### config.mk
export PLATFORM = asap7
export DESIGN_NAME = enemy_dir_ctrl_flat
export DESIGN_NICKNAME = d
export VERILOG_FILES = /design/src/rtl/enemy_dir_ctrl_if.sv /design/src/rtl/enemy_dir_ctrl.sv /design/src/flat_wrapper.sv
export SDC_FILE = /design/constraint.sdc
export NUM_CORES = 1
export LEC_CHECK = 0
export BUFFER_PORTS_ARGS = -buffer_cell BUFx2_ASAP7_75t_R
export CORE_MARGIN = 1.5
export CORE_UTILIZATION = 35
export CORNER = TC
export CTS_CLUSTER_DIAMETER = 25
export DETAILED_ROUTE_END_ITERATION = 7
export GPL_ROUTABILITY_DRIVEN = 0
export SYNTH_ARGS = -nofsm -noshare
export SYNTH_HDL_FRONTEND = slang
export SYNTH_SLANG_ARGS = --single-unit
export TNS_END_PERCENT = 1
### constraint.sdc
# times in ps, capacitances in fF
create_clock -name clk -period 350 [get_ports clk]
set_input_delay 0 -clock clk [delete_from_list [all_inputs] [get_ports clk]]
set_output_delay 0 -clock clk [all_outputs]
set_load 1 [all_outputs]
### src/rtl/enemy_dir_ctrl_if.sv
// rtl/enemy_dir_ctrl_if.sv - frame/collision inputs and direction-key outputs of enemy_dir_ctrl
interface enemy_dir_ctrl_if;
  logic       startOfFrame;
  logic       enable;
  logic       column_collision;
  logic [3:0] HitEdgeCode;
  logic       up_direction_key;
  logic       down_direction_key;
  logic       left_direction_key;
  logic       right_direction_key;
  logic [1:0] current_dir;
  logic [7:0] turn_count;

  modport master (
    output startOfFrame, enable, column_collision, HitEdgeCode,
    input  up_direction_key, down_direction_key, left_direction_key, right_direction_key,
    input  current_dir, turn_count
  );

  modport slave (
    input  startOfFrame, enable, column_collision, HitEdgeCode,
    output up_direction_key, down_direction_key, left_direction_key, right_direction_key,
    output current_dir, turn_count
  );
endinterface

### src/rtl/enemy_dir_ctrl.sv
// rtl/enemy_dir_ctrl.sv - enemy wander controller: hold a direction, turn on wall hits or timeouts
module enemy_dir_ctrl #(
  parameter logic [1:0]  INIT_DIR     = 2'd1,
  parameter int          HOLD_FRAMES  = 16,
  parameter int          STALL_FRAMES = 2,
  parameter logic [15:0] LFSR_SEED    = 16'hACE1
) (
  input logic             clk,
  input logic             resetN,
  enemy_dir_ctrl_if.slave bus
);
  localparam int HOLD_W  = (HOLD_FRAMES < 1) ? 1 : $clog2(HOLD_FRAMES + 1);
  localparam int STALL_W = (STALL_FRAMES < 1) ? 1 : $clog2(STALL_FRAMES + 1);
  localparam logic [HOLD_W-1:0]  HOLD_LOAD  = HOLD_W'(HOLD_FRAMES);
  localparam logic [STALL_W-1:0] STALL_LOAD = STALL_W'(STALL_FRAMES);
  localparam logic [15:0]        LFSR_TAPS  = 16'hB400;

  typedef enum logic [1:0] {IDLE_ST, MOVE_ST, TURN_ST, STALL_ST} state_t;

  state_t              state_q, state_d;
  logic [1:0]          dir_q, dir_d;
  logic [7:0]          turn_cnt_q, turn_cnt_d;
  logic [HOLD_W-1:0]   hold_cnt_q, hold_cnt_d;
  logic [STALL_W-1:0]  stall_cnt_q, stall_cnt_d;
  logic                hit_flag_q, hit_flag_d;
  logic                hit_cause_q, hit_cause_d;
  logic [15:0]         lfsr_q, lfsr_d;
  logic [3:0]          keys_q, keys_d;  // {up, down, left, right}

  logic [3:0] lead_code;
  logic       lead_hit;
  logic [1:0] rand_dir;

  // Only the edge the sprite is travelling into counts as a wall hit.
  always_comb begin
    lead_code = 4'b0000;
    case (dir_q)
      2'd0: lead_code = 4'b1000;
      2'd1: lead_code = 4'b0100;
      2'd2: lead_code = 4'b0001;
      2'd3: lead_code = 4'b0010;
      default: lead_code = 4'b0000;
    endcase
  end

  assign lead_hit = bus.column_collision && (bus.HitEdgeCode == lead_code);
  assign rand_dir = lfsr_q[1:0];

  always_comb begin
    state_d     = state_q;
    dir_d       = dir_q;
    turn_cnt_d  = turn_cnt_q;
    hold_cnt_d  = hold_cnt_q;
    stall_cnt_d = stall_cnt_q;
    hit_flag_d  = hit_flag_q;
    hit_cause_d = hit_cause_q;
    lfsr_d      = {1'b0, lfsr_q[15:1]} ^ (lfsr_q[0] ? LFSR_TAPS : 16'h0000);

    case (state_q)
      IDLE_ST: begin
        if (bus.startOfFrame && bus.enable) begin
          state_d    = MOVE_ST;
          dir_d      = INIT_DIR;
          hold_cnt_d = HOLD_LOAD;
        end
      end
      MOVE_ST: begin
        if (bus.startOfFrame) begin
          if (hit_flag_q || lead_hit) begin
            state_d     = TURN_ST;
            hit_cause_d = 1'b1;
          end else if (hold_cnt_q == '0) begin
            state_d     = TURN_ST;
            hit_cause_d = 1'b0;
          end else begin
            hold_cnt_d = hold_cnt_q - HOLD_W'(1);
          end
        end else if (lead_hit) begin
          hit_flag_d = 1'b1;
        end
      end
      TURN_ST: begin
        if (hit_cause_q) begin
          dir_d       = lfsr_q[0] ? (dir_q - 2'd1) : (dir_q + 2'd1);
          state_d     = STALL_ST;
          stall_cnt_d = STALL_LOAD;
        end else begin
          // A random pick that would reverse the sprite keeps the old heading.
          if (rand_dir != dir_q + 2'd2) begin
            dir_d = rand_dir;
          end
          state_d = MOVE_ST;
        end
        hold_cnt_d = HOLD_LOAD;
        hit_flag_d = 1'b0;
        if (turn_cnt_q != 8'hFF) begin
          turn_cnt_d = turn_cnt_q + 8'd1;
        end
      end
      STALL_ST: begin
        if (bus.startOfFrame) begin
          if (stall_cnt_q != '0) begin
            stall_cnt_d = stall_cnt_q - STALL_W'(1);
          end
          if (stall_cnt_q <= STALL_W'(1)) begin
            state_d = MOVE_ST;
          end
        end
      end
      default: state_d = IDLE_ST;
    endcase

    if (state_q != IDLE_ST && !bus.enable) begin
      state_d    = IDLE_ST;
      hit_flag_d = 1'b0;
      dir_d      = dir_q;
      turn_cnt_d = turn_cnt_q;
    end
  end

  // Keys are decoded from the next state so they line up with the state register.
  always_comb begin
    keys_d = 4'b0000;
    if (state_d == MOVE_ST) begin
      case (dir_d)
        2'd0: keys_d = 4'b1000;
        2'd1: keys_d = 4'b0001;
        2'd2: keys_d = 4'b0100;
        2'd3: keys_d = 4'b0010;
        default: keys_d = 4'b0000;
      endcase
    end
  end

  always_ff @(posedge clk) begin
    if (!resetN) begin
      state_q     <= IDLE_ST;
      dir_q       <= INIT_DIR;
      turn_cnt_q  <= '0;
      hold_cnt_q  <= HOLD_LOAD;
      stall_cnt_q <= '0;
      hit_flag_q  <= 1'b0;
      hit_cause_q <= 1'b0;
      lfsr_q      <= LFSR_SEED;
      keys_q      <= '0;
    end else begin
      state_q     <= state_d;
      dir_q       <= dir_d;
      turn_cnt_q  <= turn_cnt_d;
      hold_cnt_q  <= hold_cnt_d;
      stall_cnt_q <= stall_cnt_d;
      hit_flag_q  <= hit_flag_d;
      hit_cause_q <= hit_cause_d;
      lfsr_q      <= lfsr_d;
      keys_q      <= keys_d;
    end
  end

  assign bus.up_direction_key    = keys_q[3];
  assign bus.down_direction_key  = keys_q[2];
  assign bus.left_direction_key  = keys_q[1];
  assign bus.right_direction_key = keys_q[0];
  assign bus.current_dir         = dir_q;
  assign bus.turn_count          = turn_cnt_q;
endmodule
### src/flat_wrapper.sv
// flat-port wrapper written by rule: the top's interface ports become plain ports
module enemy_dir_ctrl_flat 
#(
  parameter logic [1:0]  INIT_DIR     = 2'd1,
  parameter int          HOLD_FRAMES  = 16,
  parameter int          STALL_FRAMES = 2,
  parameter logic [15:0] LFSR_SEED    = 16'hACE1
)
  (clk, resetN, bus_startOfFrame, bus_enable, bus_column_collision, bus_HitEdgeCode, bus_up_direction_key, bus_down_direction_key, bus_left_direction_key, bus_right_direction_key, bus_current_dir, bus_turn_count);
  enemy_dir_ctrl_if bus_i ();
  input logic clk;
  input logic resetN;
  input wire logic [$bits(bus_i.startOfFrame)-1:0] bus_startOfFrame;
  input wire logic [$bits(bus_i.enable)-1:0] bus_enable;
  input wire logic [$bits(bus_i.column_collision)-1:0] bus_column_collision;
  input wire logic [$bits(bus_i.HitEdgeCode)-1:0] bus_HitEdgeCode;
  output wire logic [$bits(bus_i.up_direction_key)-1:0] bus_up_direction_key;
  output wire logic [$bits(bus_i.down_direction_key)-1:0] bus_down_direction_key;
  output wire logic [$bits(bus_i.left_direction_key)-1:0] bus_left_direction_key;
  output wire logic [$bits(bus_i.right_direction_key)-1:0] bus_right_direction_key;
  output wire logic [$bits(bus_i.current_dir)-1:0] bus_current_dir;
  output wire logic [$bits(bus_i.turn_count)-1:0] bus_turn_count;
  assign bus_i.startOfFrame = bus_startOfFrame;
  assign bus_i.enable = bus_enable;
  assign bus_i.column_collision = bus_column_collision;
  assign bus_i.HitEdgeCode = bus_HitEdgeCode;
  assign bus_up_direction_key = bus_i.up_direction_key;
  assign bus_down_direction_key = bus_i.down_direction_key;
  assign bus_left_direction_key = bus_i.left_direction_key;
  assign bus_right_direction_key = bus_i.right_direction_key;
  assign bus_current_dir = bus_i.current_dir;
  assign bus_turn_count = bus_i.turn_count;
  enemy_dir_ctrl #(.INIT_DIR(INIT_DIR), .HOLD_FRAMES(HOLD_FRAMES), .STALL_FRAMES(STALL_FRAMES), .LFSR_SEED(LFSR_SEED)) u_core (.clk(clk), .resetN(resetN), .bus(bus_i));
endmodule
* Word-level counts from Yosys, hierarchy flattened
Index checks and enable logic that the tools add are counted.
** Word-level totals
- Flip-flop bits (word level) :: 41
- Bits in latches :: 0
- Memory bits (writable) :: 0
- ROM bits :: 0
- Input bits :: 9
- Logic and storage cells :: 95
- Memories :: 0
** Cells by class
- $add $sub $neg :: 6
- $mul :: 0
- Divide/modulo/power cells :: 0
- Magnitude comparators :: 1
- Equal/unequal tests :: 22
- Shifts and indexed selects :: 0
- Mux-type cells :: 32
- Bitwise gates (word level) :: 3
- Reductions and logical operators :: 22
** Operators with widths (count)
- 2-bit two-way mux :: 16
- 4-bit one-hot mux with 4 select lines :: 2
- 5-bit two-way mux :: 4
- 16-bit two-way mux :: 1
- 15-bit by 16-bit bitwise XOR with 16-bit output :: 1
- 5-bit one-hot mux with 3 select lines :: 1
- 2-bit == test (second input constant) :: 6
- 2-bit inequality test (second input constant) :: 5
- 2-bit nonzero test :: 5
- 3-bit AND reduction :: 3
- 8-bit by 1-bit adder with 8-bit output (second input constant) :: 1
- 2-bit by 1-bit == test with 1-bit output (second input constant) :: 4
- 2-bit by 1-bit inequality test with 1-bit output (second input constant) :: 4
- 8-bit inequality test (second input constant) :: 1
- 2-bit one-hot mux with 2 select lines :: 2
- 2-bit one-hot mux with 4 select lines :: 1
- 2-bit zero test :: 3
- 5-bit zero test :: 1
- 5-bit AND reduction :: 1
- 5-bit by 1-bit subtractor with 5-bit output (second input constant) :: 1
- 4-bit == test :: 1
- 1-bit two-way mux :: 4
- 4-bit AND reduction :: 1
- 2-bit by 1-bit subtractor with 2-bit output (second input constant) :: 2
- 12 further kinds :: 15

* Longest topological paths before layout
Gate-level depths: netlist (run 1).
- Depth in word-level cells :: 11
- Mapped depth :: 7
- Mapped depth without buffers :: 6

* Worst setup path after synthesis (run 1)
OpenSTA, ideal clock, no wires.
- Kind :: register to register
- Start point :: reg u_core.dir_q[0], in the netlist u_core.bus.current_dir[0]
- End point :: reg u_core.hold_cnt_q[1]
- Library setup time :: 20.3 ps
- Arrival :: 249.6 ps
- Setup slack :: 80.2 ps
- Stages on the path, launching flop included :: 8
- Clock period less this slack :: 269.8 ps
- Cell sequence :: DFFHQNx1 -> BUFx6f -> XOR2x1 -> OR3x1 -> OA211x2 -> OA21x2 -> OAI21x1 -> AO221x2
** Between the ends
- Word-level cells in the longest chain between the ends :: 7
** RTL lines
- start: declaration :: line enemy_dir_ctrl.sv:21 : logic [1:0] dir_q, dir_d;
- start signal: assignment :: line enemy_dir_ctrl.sv:148 : dir_q <= dir_d;
- 2-bit == test, or another cell as far along :: line enemy_dir_ctrl.sv:37 : case (dir_q)
- 4-bit one-hot mux with 4 select lines (*) :: line enemy_dir_ctrl.sv:37
- 4-bit == test (*) :: line enemy_dir_ctrl.sv:46 : assign lead_hit = bus.column_collision && (bus.HitEdgeCode == lead_code);
- 1-bit logical AND (*) :: line enemy_dir_ctrl.sv:46
- 1-bit logical OR (*) :: line enemy_dir_ctrl.sv:69 : if (hit_flag_q || lead_hit) begin
- 2-bit inequality test (no source line) (*)
- 5-bit AND reduction (no source line) (*)
- end signal: assignment :: line enemy_dir_ctrl.sv:150 : hold_cnt_q <= hold_cnt_d;
- end: declaration :: line enemy_dir_ctrl.sv:23 : logic [HOLD_W-1:0] hold_cnt_q, hold_cnt_d;
Mark *: on every way between the ends. The rest lies on a longest branch, timed or not.
A chain may end at the register's enable or synchronous reset.

* Final worst setup path (run 1)
Ends and elaborated chain as after synthesis.

==> metrics.txt, run 1 <==
# TYPE chip_impl_metric gauge
chip_impl_metric{name="maximum_fanout_count_along_the_critical_path",unit=""} 8
chip_impl_info{name="critical_path.reg2reg.endpoint",value="u_core.hold_cnt_q[1]"} 1
chip_impl_info{name="crit_path_start_kind",value="flip-flop"} 1
chip_impl_metric{name="slack_of_the_worst_reg_to_reg_path",unit="ps"} 58
chip_impl_metric{name="grt.total_usage",unit="%"} 4.245
chip_impl_metric{name="placement_rows",unit=""} 32
chip_impl_metric{name="place_inst",unit=""} 293
chip_impl_metric{name="vias_per_cell",unit=""} 5.974
chip_impl_info{name="cp_cell_instances",value="XOR2x1 -> OR3x1 -> OA211x2 -> OA21x2 -> OAI21x1 -> AO221x2"} 1
chip_impl_metric{name="drtPass1Iterations",unit=""} 2
chip_impl_metric{name="postCtsResizedCells",unit=""} 0
chip_impl_metric{name="die_area",unit="um^2"} 141.6
chip_impl_metric{name="path_clk_slew",unit="ps"} 40
chip_impl_info{name="r2r-start",value="u_core.bus.current_dir[0]"} 1
chip_impl_metric{name="post_route_cells_drive_above_1_share",unit="%"} 36.07
chip_impl_metric{name="fp.dieW",unit="um"} 11.90
chip_impl_info{name="clock_tree_from_tritoncts",value="done"} 1
chip_impl_metric{name="critical_path.max_stage_delay",unit="ps"} 84
chip_impl_metric{name="io_pins",unit=""} 23
chip_impl_metric{name="yosys.area_share.xor_xnor",unit="%"} 4.682
chip_impl_metric{name="tritoncts_num_sinks",unit=""} 41
chip_impl_info{name="critical_path.slowest_cell",value="DFFHQNx1_ASAP7_75t_R"} 1
chip_impl_info{name="worstSetupEndpointType",value="flip-flop"} 1
chip_impl_metric{name="post_synth_instance_area",unit="um^2"} 27.72
chip_impl_info{name="main_combinational_cell_family_by_area_after_synthesis",value="simple AND/OR/NAND/NOR gates"} 1
chip_impl_metric{name="worst_ep_arrival_time",unit="ps"} 336
chip_impl_metric{name="timing.final.crit_share",unit="%"} 83.49
chip_impl_metric{name="synth.net_count",unit=""} 221
chip_impl_metric{name="final_max_slew_viol_count",unit=""} 0
chip_impl_metric{name="finished_cell_area",unit="um^2"} 32.63
chip_impl_metric{name="cp.depth",unit=""} 6
chip_impl_metric{name="fmaxAchievable",unit="MHz"} 3422
chip_impl_metric{name="totalNegativeSetupSlack",unit="ps"} 0
chip_impl_metric{name="insertion_delay_to_the_later_sink_of_the_worst_skew_pair",unit="ps"} 55
chip_impl_metric{name="stdcell_count",unit=""} 308
chip_impl_metric{name="ir_drop",unit="mV"} 2.602
chip_impl_metric{name="finalPower",unit="mW"} 0.2976
chip_impl_info{name="crit_type",value="flip-flop to flip-flop"} 1
chip_impl_metric{name="cts_max_level",unit=""} 2
chip_impl_metric{name="grt_start_max_net_pins",unit=""} 28
chip_impl_info{name="post-synth-top-area-cell",value="DFFHQNx1_ASAP7_75t_R"} 1
chip_impl_metric{name="number_of_antenna_diodes",unit=""} 0
chip_impl_info{name="mostFrequentLayoutCells",value="DFFHQNx1_ASAP7_75t_R, BUFx2_ASAP7_75t_R, INVx1_ASAP7_75t_R"} 1
chip_impl_metric{name="timing.final.setup_violations",unit=""} 0
chip_impl_metric{name="initial_utilization",unit="%"} 36.22
chip_impl_metric{name="postSynthAreaPerCell",unit="um^2"} 0.1307
chip_impl_metric{name="post-route-util",unit="%"} 42.64
chip_impl_metric{name="timing.final.crit_period",unit="ps"} 292.2
chip_impl_info{name="setup.worst_path.start",value="u_core.bus.current_dir[0]"} 1
chip_impl_metric{name="nets",unit=""} 252
chip_impl_metric{name="count_of_buffers_added_by_post_cts_timing_repair_for_setup",unit=""} 0
chip_impl_metric{name="area_after_detailed_placement",unit="um^2"} 30.81
chip_impl_metric{name="hold_bufs_at_cts",unit=""} 7
chip_impl_metric{name="via_count",unit=""} 1840
chip_impl_metric{name="dp_hpwl",unit="um"} 334.9
chip_impl_metric{name="cts_buffer_depth",unit=""} 2
chip_impl_metric{name="detail-route-antenna-nets",unit=""} 0
chip_impl_metric{name="seq_area",unit="um^2"} 11.96
chip_impl_metric{name="drt_iter0_markers",unit=""} 75
chip_impl_metric{name="buffer_ports.inserted",unit=""} 22
chip_impl_metric{name="layout.filler_cells",unit=""} 395
chip_impl_metric{name="synth-warning-count",unit=""} 1
chip_impl_metric{name="drc_errors",unit=""} 0
chip_impl_metric{name="area.growth.synth_to_final",unit="%"} 17.73
chip_impl_metric{name="post_synth_fa_ha_maj_area_fraction",unit="%"} 0
chip_impl_info{name="worstSetupEndpoint",value="u_core.hold_cnt_q[1]"} 1
chip_impl_info{name="layout_commonest_cell",value="DFFHQNx1_ASAP7_75t_R"} 1
chip_impl_metric{name="synth_compound_area_share",unit="%"} 17.46
chip_impl_metric{name="slew_headroom",unit="%"} 64.92
chip_impl_metric{name="cts_made_buffers",unit=""} 5
chip_impl_metric{name="buffer_and_inverter_count_on_the_worst_path",unit=""} 0
chip_impl_metric{name="post_synth_top_area_share",unit="%"} 43.14
chip_impl_metric{name="synth-simple-area-share",unit="%"} 27.62
chip_impl_metric{name="fin_worst_skew",unit="ps"} 4.433
chip_impl_info{name="netlist_top_cells_area",value="DFFHQNx1_ASAP7_75t_R, NAND2x1_ASAP7_75t_R, AND3x1_ASAP7_75t_R"} 1
chip_impl_metric{name="vias_in_the_first_global_route",unit=""} 1759
chip_impl_metric{name="grt_first_pass_wirelength",unit="um"} 779
chip_impl_info{name="rsz_0062_raised_after_global_routing",value="no"} 1
chip_impl_metric{name="worst_r2r_path_depth",unit=""} 6
chip_impl_metric{name="gr-total-overflow",unit=""} 0
chip_impl_info{name="classification_of_the_worst_slack_hold_path",value="input pin to flip-flop"} 1
chip_impl_metric{name="design.core.area",unit="um^2"} 76.52
chip_impl_metric{name="number_of_distinct_library_cells_after_synthesis",unit=""} 32
chip_impl_metric{name="multi_input_comb_area",unit="um^2"} 13.79
chip_impl_metric{name="finalWirelength",unit="um"} 453
chip_impl_metric{name="final_hold_viol_count",unit=""} 0
chip_impl_metric{name="power.density_cell_area",unit="nW/um^2"} 9121
chip_impl_info{name="critical_path.top_delay_family",value="compound AO/OA/AOI/OAI gates"} 1
chip_impl_metric{name="ys_ff_latch",unit=""} 41
chip_impl_metric{name="wl_per_cell",unit="um"} 1.471
chip_impl_metric{name="timing.critical_path.required",unit="ps"} 393
chip_impl_info{name="outcome",value="complete, no violations"} 1
chip_impl_metric{name="synth_seq_area_share",unit="%"} 43.14
chip_impl_metric{name="chipHeight",unit="um"} 11.90
chip_impl_metric{name="p_leak",unit="nW"} 29.24
chip_impl_metric{name="max_slew.worst_pin.slew",unit="ps"} 112.3
chip_impl_metric{name="timing.max_cap.violations",unit=""} 0
chip_impl_info{name="cts_root_buffer",value="BUFx2_ASAP7_75t_R"} 1
chip_impl_metric{name="synth_cells",unit=""} 212
-- registers in the layout, indices dropped and copies added (netlist names), 2 cells and up --
signal	flops
u_core.bus.current_dir	2
u_core.keys_q	4
u_core.hold_cnt_q	5
u_core.lfsr_q	16
u_core.state_q	2
u_core.stall_cnt_q	2
u_core.bus.turn_count	8
-- layer usage --
metal	wire [um]	global-route usage, %	share of wire, %	vias up
M1	-	-	-	764
M2	191	9.687	42	981
M3	202	7.579	45	76
M4	43	2.245	9.5	19
M5	16	1.363	3.5	0
M6	0	0	0	0
M7	0	0	0	-
-- how the worst min path moves through the flow --
stage          cells past startpoint        from                 to  slack (ps)
2_1_floorplan                      2  bus_enable  u_core.state_q[1]          12
3_3_place_gp                       3  bus_enable  u_core.state_q[1]          40
3_5_place_dp                       3  bus_enable  u_core.state_q[1]          39
4_1_cts                            3      resetN  u_core.lfsr_q[11]           3
5_1_grt                            3      resetN   u_core.lfsr_q[6]         0.4
6_report                           3      resetN   u_core.lfsr_q[6]           2
-- through the flow --
stage,hold WS (ps),setup WS [ps]
3_3_place_gp,40.24,65.50
2_1_floorplan,12.11,80.18
4_1_cts,2.787,59.04
5_1_grt,0.4268,50.17
6_report,2.034,57.78
3_5_place_dp,39.21,60.49
-- layout make-up --
class	count	share of cell area, %
well taps	64	5.719
flip-flops and latches	41	36.64
inverters	28	3.798
multi-input cells	134	42.27
clock buffers	8	4.021
repair buffers	33	7.551
-- synth_stat cells --
cell type,instances
OR5x1_ASAP7_75t_R,3
INVx1_ASAP7_75t_R,27
AND3x2_ASAP7_75t_R,4
AND2x2_ASAP7_75t_R,12
OAI21x1_ASAP7_75t_R,6
OR2x2_ASAP7_75t_R,4
OAI22x1_ASAP7_75t_R,2
BUFx2_ASAP7_75t_R,8
AOI21x1_ASAP7_75t_R,3
AO32x1_ASAP7_75t_R,1
AOI211x1_ASAP7_75t_R,2
BUFx6f_ASAP7_75t_R,1
OR3x1_ASAP7_75t_R,11
AO22x1_ASAP7_75t_R,1
DFFHQNx1_ASAP7_75t_R,41
AND3x1_ASAP7_75t_R,15
NAND2x1_ASAP7_75t_R,18
AND4x1_ASAP7_75t_R,1
XOR2x1_ASAP7_75t_R,1
AO21x1_ASAP7_75t_R,7
OR2x4_ASAP7_75t_R,1
NOR2x1_ASAP7_75t_R,15
AO21x2_ASAP7_75t_R,1
INVx2_ASAP7_75t_R,1
AO221x2_ASAP7_75t_R,1
OA31x2_ASAP7_75t_R,1
OA21x2_ASAP7_75t_R,6
XOR2x2_ASAP7_75t_R,1
XNOR2x2_ASAP7_75t_R,6
AOI22x1_ASAP7_75t_R,1
AND5x1_ASAP7_75t_R,1
OA211x2_ASAP7_75t_R,9
-- where the power goes --
part	internal (mW)	switching, mW
Clock	0.0738	0.0476
Combinational	0.0150	0.0152
Sequential	0.143	0.00311
Total	0.232	0.0659
-- logic make-up after synthesis --
kind of cell / Yosys count
compound gates: 41
buf+inv: 37
flops: 41
xor+xnor: 8
simple gates: 85
-- worst min-delay path, stage by stage --
cell	delay [ps]
BUFx2_ASAP7_75t_R	13
BUFx2_ASAP7_75t_R	47
NAND2x1_ASAP7_75t_R	15
No activity file was read; power rests on OpenSTA's default activity.
==> run 2: changes to the inputs <==
==> constraint.sdc (replaced) <==
# times in ps, capacitances in fF
create_clock -name clk -period 260 [get_ports clk]
set_input_delay 0 -clock clk [delete_from_list [all_inputs] [get_ports clk]]
set_output_delay 0 -clock clk [all_outputs]
set_load 1 [all_outputs]
==> metrics.txt, run 2 (same netlist as run 1, synthesis figures left out) <==
# TYPE chip_impl_metric gauge
chip_impl_metric{name="power.density_cell_area",unit="nW/um^2"} 11200
chip_impl_metric{name="timing.max_cap.violations",unit=""} 0
chip_impl_metric{name="cell_internal_pwr",unit="mW"} 0.2921
chip_impl_info{name="layout_commonest_cell",value="DFFHQNx1_ASAP7_75t_R"} 1
chip_impl_info{name="cts_root_buffer",value="BUFx2_ASAP7_75t_R"} 1
chip_impl_metric{name="worst_ep_arrival_time",unit="ps"} 320
chip_impl_metric{name="worst_r2r_path_depth",unit=""} 6
chip_impl_info{name="outcome",value="finished, violations left"} 1
chip_impl_metric{name="largest_register_ff_count",unit=""} 16
chip_impl_metric{name="pre_cts_ws",unit="ps"} -13.32
chip_impl_metric{name="timing.final.setup_violations",unit=""} 9
chip_impl_metric{name="final_hold_viol_count",unit=""} 0
chip_impl_info{name="crit_type",value="flip-flop to flip-flop"} 1
chip_impl_metric{name="route.layer.m2.wl",unit="um"} 204
chip_impl_metric{name="cells_on_worst_hold_path",unit=""} 4
chip_impl_info{name="crit_path_start_kind",value="flip-flop"} 1
chip_impl_metric{name="io_pins",unit=""} 23
chip_impl_metric{name="fp.dieW",unit="um"} 11.90
chip_impl_metric{name="detail-route-antenna-nets",unit=""} 0
chip_impl_metric{name="layout.filler_cells",unit=""} 411
chip_impl_metric{name="area.growth.synth_to_final",unit="%"} 23.88
chip_impl_info{name="mostFrequentLayoutCells",value="DFFHQNx1_ASAP7_75t_R, BUFx2_ASAP7_75t_R, INVx1_ASAP7_75t_R"} 1
chip_impl_metric{name="gr-total-overflow",unit=""} 0
chip_impl_metric{name="slew_headroom",unit="%"} 74.22
chip_impl_metric{name="slack_of_the_worst_reg_to_reg_path",unit="ps"} -15
chip_impl_metric{name="placement_rows",unit=""} 32
chip_impl_info{name="critical_path.reg2reg.endpoint",value="u_core.hold_cnt_q[1]"} 1
chip_impl_metric{name="drt_iter0_markers",unit=""} 18
chip_impl_metric{name="timing.final.crit_share",unit="%"} 105.9
chip_impl_metric{name="stdcell_count",unit=""} 330
chip_impl_metric{name="insertion_delay_to_the_later_sink_of_the_worst_skew_pair",unit="ps"} 56
chip_impl_metric{name="nets",unit=""} 274
chip_impl_metric{name="wl_per_cell",unit="um"} 1.430
chip_impl_metric{name="share_of_power_burned_in_combinational_logic",unit="%"} 11.8
chip_impl_info{name="worstSetupEndpointType",value="flip-flop"} 1
chip_impl_info{name="classification_of_the_worst_slack_hold_path",value="input pin to flip-flop"} 1
chip_impl_metric{name="fin_worst_skew",unit="ps"} 5.191
chip_impl_metric{name="grt_start_max_net_pins",unit=""} 15
chip_impl_info{name="top_register",value="u_core.lfsr_q"} 1
chip_impl_metric{name="number_of_antenna_diodes",unit=""} 0
chip_impl_metric{name="fin_ws",unit="ps"} -15.38
chip_impl_metric{name="tritoncts_num_sinks",unit=""} 41
chip_impl_info{name="worst_hold_path.endpoint",value="u_core.hold_cnt_q[0]"} 1
chip_impl_metric{name="maximum_fanout_count_along_the_critical_path",unit=""} 8
chip_impl_metric{name="finalPower",unit="mW"} 0.3845
chip_impl_metric{name="post_route_cells_drive_above_1_share",unit="%"} 41.35
chip_impl_metric{name="drtPass1Iterations",unit=""} 4
chip_impl_metric{name="grt.total_usage",unit="%"} 4.301
chip_impl_metric{name="dp_hpwl",unit="um"} 353.8
chip_impl_metric{name="post-route-util",unit="%"} 44.87
chip_impl_metric{name="place_inst",unit=""} 312
chip_impl_metric{name="timing.critical_path.required",unit="ps"} 304
chip_impl_metric{name="vias_in_the_first_global_route",unit=""} 1818
chip_impl_metric{name="finished_cell_area",unit="um^2"} 34.34
chip_impl_metric{name="finalWirelength",unit="um"} 472
chip_impl_metric{name="ir_drop",unit="mV"} 2.947
chip_impl_metric{name="switching_share",unit="%"} 24.03
chip_impl_metric{name="drc_errors",unit=""} 0
chip_impl_metric{name="buffer_ports.inserted",unit=""} 22
chip_impl_metric{name="chipHeight",unit="um"} 11.90
chip_impl_metric{name="cts_max_level",unit=""} 2
chip_impl_metric{name="fmaxAchievable",unit="MHz"} 3631
chip_impl_metric{name="path_clk_slew",unit="ps"} 42
chip_impl_metric{name="design.core.area",unit="um^2"} 76.52
chip_impl_metric{name="initial_utilization",unit="%"} 36.22
chip_impl_info{name="failed_checks",value="setup timing"} 1
chip_impl_metric{name="grt_first_pass_wirelength",unit="um"} 791
chip_impl_info{name="clock_tree_from_tritoncts",value="done"} 1
chip_impl_metric{name="m4_length",unit="um"} 33
chip_impl_info{name="r2r-start",value="u_core.bus.current_dir[0]"} 1
chip_impl_metric{name="p_leak",unit="nW"} 32.56
chip_impl_metric{name="final_max_slew_viol_count",unit=""} 0
chip_impl_metric{name="vias_per_cell",unit=""} 5.770
chip_impl_metric{name="max_slew.worst_pin.slew",unit="ps"} 82.51
chip_impl_metric{name="cts_buffer_depth",unit=""} 2
chip_impl_info{name="hold_path_startpoint",value="bus_startOfFrame"} 1
chip_impl_metric{name="via_count",unit=""} 1904
chip_impl_metric{name="timing.final.crit_period",unit="ps"} 275.4
chip_impl_metric{name="clock_power_share",unit="%"} 37.3
chip_impl_metric{name="pwr-share-seq",unit="%"} 50.9
chip_impl_info{name="rsz_0062_raised_after_global_routing",value="yes"} 1
chip_impl_metric{name="area_after_detailed_placement",unit="um^2"} 32.47
chip_impl_metric{name="power.switching",unit="mW"} 0.09237
chip_impl_metric{name="cts_made_buffers",unit=""} 5
chip_impl_metric{name="die_area",unit="um^2"} 141.6
chip_impl_metric{name="dr_wl_m3",unit="um"} 220
run 2: power groups by stage:
stage / combinational [mW] / sequential [mW] / clock (mW)
floorplan: 0.0335 / 0.204 / 0
global placement: 0.0432 / 0.204 / 0
detailed placement: 0.0431 / 0.204 / 0
CTS: 0.0457 / 0.196 / 0.145
global route: 0.0478 / 0.196 / 0.150
finish: 0.0455 / 0.196 / 0.143
run 2: how the worst max path moves through the flow:
| stage | endpoint | slack [ps] | cells past startpoint | start |
|---|---|---|---|---|
| 2_1_floorplan | u_core.hold_cnt_q[1] | -9 | 7 | u_core.bus.current_dir[0] |
| 3_3_place_gp | u_core.hold_cnt_q[1] | -11 | 6 | u_core.bus.current_dir[0] |
| 3_5_place_dp | u_core.hold_cnt_q[1] | -13 | 6 | u_core.bus.current_dir[0] |
| 4_1_cts | u_core.hold_cnt_q[1] | -15 | 6 | u_core.bus.current_dir[0] |
| 5_1_grt | u_core.hold_cnt_q[1] | -25 | 7 | u_core.bus.current_dir[0] |
| 6_report | u_core.hold_cnt_q[1] | -15 | 6 | u_core.bus.current_dir[0] |
run 2: layout make-up:
cell class / count / area (um^2) / area share [%]
Clock buffer: 7 / 1.006 / 2.930
Tap cell: 64 / 1.866 / 5.435
Multi-Input combinational cell: 134 / 13.79 / 40.17
Sequential cell: 41 / 11.96 / 34.82
Inverter: 28 / 1.239 / 3.609
Clock inverter: 1 / 0.1166 / 0.3397
Timing Repair Buffer: 55 / 4.359 / 12.70
run 2: stage by stage:
stage	TNS (ps)	hold WS, ps
floorplan	-19.72	12.11
global placement	-67.06	39.14
detailed placement	-79.60	39.05
CTS	-99.27	4.111
global route	-188.5	4.447
finish	-99.29	4.817
run 2: timing repair:
action,in CTS,in global routing
hold endpoints to repair,16,0
resized for setup,0,1
pin swaps,4,2
setup buffers,0,0
hold buffers,10,0
setup endpoints to repair,9,12
run 2: routing by layer:
| layer | vias up | part of all wire, % | global-route usage [%] |
|---|---|---|---|
| M1 | 808 | - | - |
| M2 | 1016 | 43 | 9.510 |
| M3 | 64 | 47 | 8.304 |
| M4 | 16 | 7.0 | 1.928 |
| M5 | 0 | 2.8 | 1.245 |
| M6 | 0 | 0 | 0 |
| M7 | - | 0 | 0 |
run 2: worst max-delay path, stage by stage (launching register included):
cell and delay, ps:
DFFHQNx1_ASAP7_75t_R 72, XOR2x1_ASAP7_75t_R 31, OR3x1_ASAP7_75t_R 32, OA211x2_ASAP7_75t_R 38
OA21x2_ASAP7_75t_R 36, OAI21x1_ASAP7_75t_R 20, AO221x2_ASAP7_75t_R 34
==> run 3: changes to the inputs <==
--- a/config.mk
+++ b/config.mk
@@ -12,6 +12,7 @@
 export CTS_CLUSTER_DIAMETER = 25
 export DETAILED_ROUTE_END_ITERATION = 7
 export GPL_ROUTABILITY_DRIVEN = 0
+export GPL_TIMING_DRIVEN = 0
 export SYNTH_ARGS = -nofsm -noshare
 export SYNTH_HDL_FRONTEND = slang
 export SYNTH_SLANG_ARGS = --single-unit
==> constraint.sdc (replaced) <==
# times in ps, capacitances in fF
create_clock -name clk -period 260 [get_ports clk]
set_input_delay 0 -clock clk [delete_from_list [all_inputs] [get_ports clk]]
set_output_delay 0 -clock clk [all_outputs]
set_load 5 [all_outputs]
==> metrics.txt, run 3 (same netlist as run 1, synthesis figures left out) <==
# TYPE chip_impl_metric gauge
chip_impl_info{name="outcome",value="finished, violations left"} 1
chip_impl_info{name="failed_checks",value="setup timing"} 1
chip_impl_info{name="top_register",value="u_core.lfsr_q"} 1
chip_impl_info{name="mostFrequentLayoutCells",value="DFFHQNx1_ASAP7_75t_R, BUFx2_ASAP7_75t_R, INVx1_ASAP7_75t_R"} 1
chip_impl_metric{name="p_leak",unit="nW"} 29.34
chip_impl_metric{name="vias_per_cell",unit=""} 5.815
chip_impl_info{name="cts_root_buffer",value="BUFx2_ASAP7_75t_R"} 1
chip_impl_metric{name="grt_start_max_net_pins",unit=""} 15
chip_impl_metric{name="timing.max_cap.violations",unit=""} 0
chip_impl_info{name="rsz_0062_raised_after_global_routing",value="yes"} 1
chip_impl_info{name="worstSetupEndpointType",value="flip-flop"} 1
chip_impl_metric{name="vias_in_the_first_global_route",unit=""} 1751
chip_impl_metric{name="die_area",unit="um^2"} 141.6
chip_impl_metric{name="fin_worst_skew",unit="ps"} 6.914
chip_impl_metric{name="max_slew.worst_pin.slew",unit="ps"} 59.61
chip_impl_metric{name="nets",unit=""} 258
chip_impl_metric{name="insertion_delay_to_the_later_sink_of_the_worst_skew_pair",unit="ps"} 57
chip_impl_metric{name="fmaxAchievable",unit="MHz"} 3577
chip_impl_metric{name="design.core.area",unit="um^2"} 76.52
chip_impl_metric{name="wl_per_cell",unit="um"} 1.465
chip_impl_metric{name="initial_utilization",unit="%"} 36.22
chip_impl_metric{name="gr-total-overflow",unit=""} 0
chip_impl_metric{name="fp.dieW",unit="um"} 11.90
chip_impl_info{name="critical_path.slowest_cell",value="DFFHQNx1_ASAP7_75t_R"} 1
chip_impl_metric{name="largest_register_ff_count",unit=""} 16
chip_impl_info{name="classification_of_the_worst_slack_hold_path",value="input pin to flip-flop"} 1
chip_impl_info{name="clock_tree_from_tritoncts",value="done"} 1
chip_impl_metric{name="chipHeight",unit="um"} 11.90
chip_impl_metric{name="power.density_cell_area",unit="nW/um^2"} 10640
chip_impl_metric{name="post_route_cells_drive_above_1_share",unit="%"} 37.60
chip_impl_metric{name="timing.final.setup_violations",unit=""} 11
chip_impl_metric{name="detail-route-antenna-nets",unit=""} 0
chip_impl_metric{name="cts_max_level",unit=""} 2
chip_impl_metric{name="timing.critical_path.required",unit="ps"} 310
chip_impl_info{name="crit_path_start_kind",value="flip-flop"} 1
chip_impl_metric{name="number_of_antenna_diodes",unit=""} 0
chip_impl_metric{name="path_clk_slew",unit="ps"} 44
chip_impl_metric{name="via_count",unit=""} 1826
chip_impl_metric{name="buffer_ports.inserted",unit=""} 21
chip_impl_metric{name="critical_path.max_stage_delay",unit="ps"} 77
chip_impl_metric{name="worst_ep_arrival_time",unit="ps"} 330
chip_impl_metric{name="grt.total_usage",unit="%"} 4.245
chip_impl_metric{name="final_hold_viol_count",unit=""} 0
chip_impl_metric{name="final_max_slew_viol_count",unit=""} 0
chip_impl_info{name="path_common_cell",value="OA211x2_ASAP7_75t_R"} 1
chip_impl_metric{name="timing.final.crit_share",unit="%"} 107.5
chip_impl_metric{name="ir_drop",unit="mV"} 3.467
chip_impl_info{name="layout_commonest_cell",value="DFFHQNx1_ASAP7_75t_R"} 1
chip_impl_metric{name="maximum_fanout_count_along_the_critical_path",unit=""} 7
chip_impl_metric{name="multi_input_comb_area",unit="um^2"} 13.79
chip_impl_metric{name="cts_made_buffers",unit=""} 5
chip_impl_metric{name="drc_errors",unit=""} 0
chip_impl_metric{name="final.hold.worst_slack",unit="ps"} 3.549
chip_impl_metric{name="slew_headroom",unit="%"} 81.37
chip_impl_metric{name="finalPower",unit="mW"} 0.3474
chip_impl_metric{name="stdcell_count",unit=""} 314
chip_impl_metric{name="place_inst",unit=""} 297
chip_impl_info{name="cp_cell_instances",value="INVx1 -> OA211x2 -> AO21x1 -> OA211x2 -> NAND2x1 -> OA211x2"} 1
chip_impl_metric{name="grt_first_pass_wirelength",unit="um"} 764
chip_impl_metric{name="drt_iter0_markers",unit=""} 47
chip_impl_metric{name="placement_rows",unit=""} 32
chip_impl_metric{name="fin_ws",unit="ps"} -19.58
chip_impl_metric{name="dp_hpwl",unit="um"} 347.4
chip_impl_metric{name="finalWirelength",unit="um"} 460
chip_impl_metric{name="seq_area",unit="um^2"} 11.96
chip_impl_metric{name="cts_buffer_depth",unit=""} 2
chip_impl_metric{name="tritoncts_num_sinks",unit=""} 41
chip_impl_metric{name="timing.final.crit_period",unit="ps"} 279.6
chip_impl_metric{name="io_pins",unit=""} 23
chip_impl_metric{name="drtPass1Iterations",unit=""} 3
chip_impl_info{name="crit_type",value="flip-flop to flip-flop"} 1
chip_impl_metric{name="area.growth.synth_to_final",unit="%"} 17.78
chip_impl_metric{name="layout.filler_cells",unit=""} 398
-- run 3: timing repair --
item | CTS | global route
hold endpoints to repair | 21 | 0
hold buffers | 7 | 0
setup endpoints to repair | 12 | 13
pin swaps | 4 | 3
setup buffers | 2 | 0
gates resized for setup | 0 | 1
-- run 3: final timing paths --
check             slack [ps]              start  depth (start not counted)                  endpoint
setup reg to reg         -20  u_core.state_q[0]                          6      u_core.hold_cnt_q[3]
hold reg to reg           39   u_core.lfsr_q[6]                          1          u_core.lfsr_q[5]
hold / removal             4             resetN                          3  u_core.bus.turn_count[0]
setup / recovery         -20  u_core.state_q[0]                          6      u_core.hold_cnt_q[3]
-- run 3: power by group --
| part | switching, mW | leakage [nW] | internal [mW] |
|---|---|---|---|
| Combinational | 0.0218 | 19.3 | 0.0206 |
| Sequential | 0.00366 | 9.09 | 0.192 |
| Clock | 0.0683 | 0.904 | 0.0409 |
| Total | 0.0938 | 29.3 | 0.254 |
-- run 3: critical path: cells and delay by family (launching register included) --
family,cells,cell delay [ps]
flops,1,77
buf+inv,1,31
simple gates,1,11
compound gates,4,154
-- run 3: layer usage --
metal	GRT usage, %	routed length, um	vias to the layer above
M2	9.296	198	967
M4	1.784	28	19
M1	-	-	775
M6	0	0	0
M7	0	0	-
M5	1.630	16	0
M3	8.062	216	65
-- run 3: layout make-up --
| class | count | share of cell area (%) |
|---|---|---|
| clock buffer | 6 | 1.742 |
| buffer | 9 | 2.233 |
| clock inverter | 2 | 0.6253 |
| tap | 64 | 5.717 |
| multi-input combinational | 134 | 42.25 |
| sequential | 41 | 36.62 |
| inverter | 28 | 3.796 |
| timing repair buffer | 30 | 7.012 |
-- run 3: metrics by stage --
step                util (%)  TNS, ps  setup WS [ps]  cell area (um^2)
CTS                    42.64   -135.5         -18.14             32.63
detailed placement     40.66   -120.7         -21.04             31.11
global placement       40.66   -117.3         -20.43             31.11
floorplan                  -   -36.65         -9.286             27.72
finish                 42.66   -138.2         -19.58             32.64
global route           42.66   -232.5         -27.28             32.64
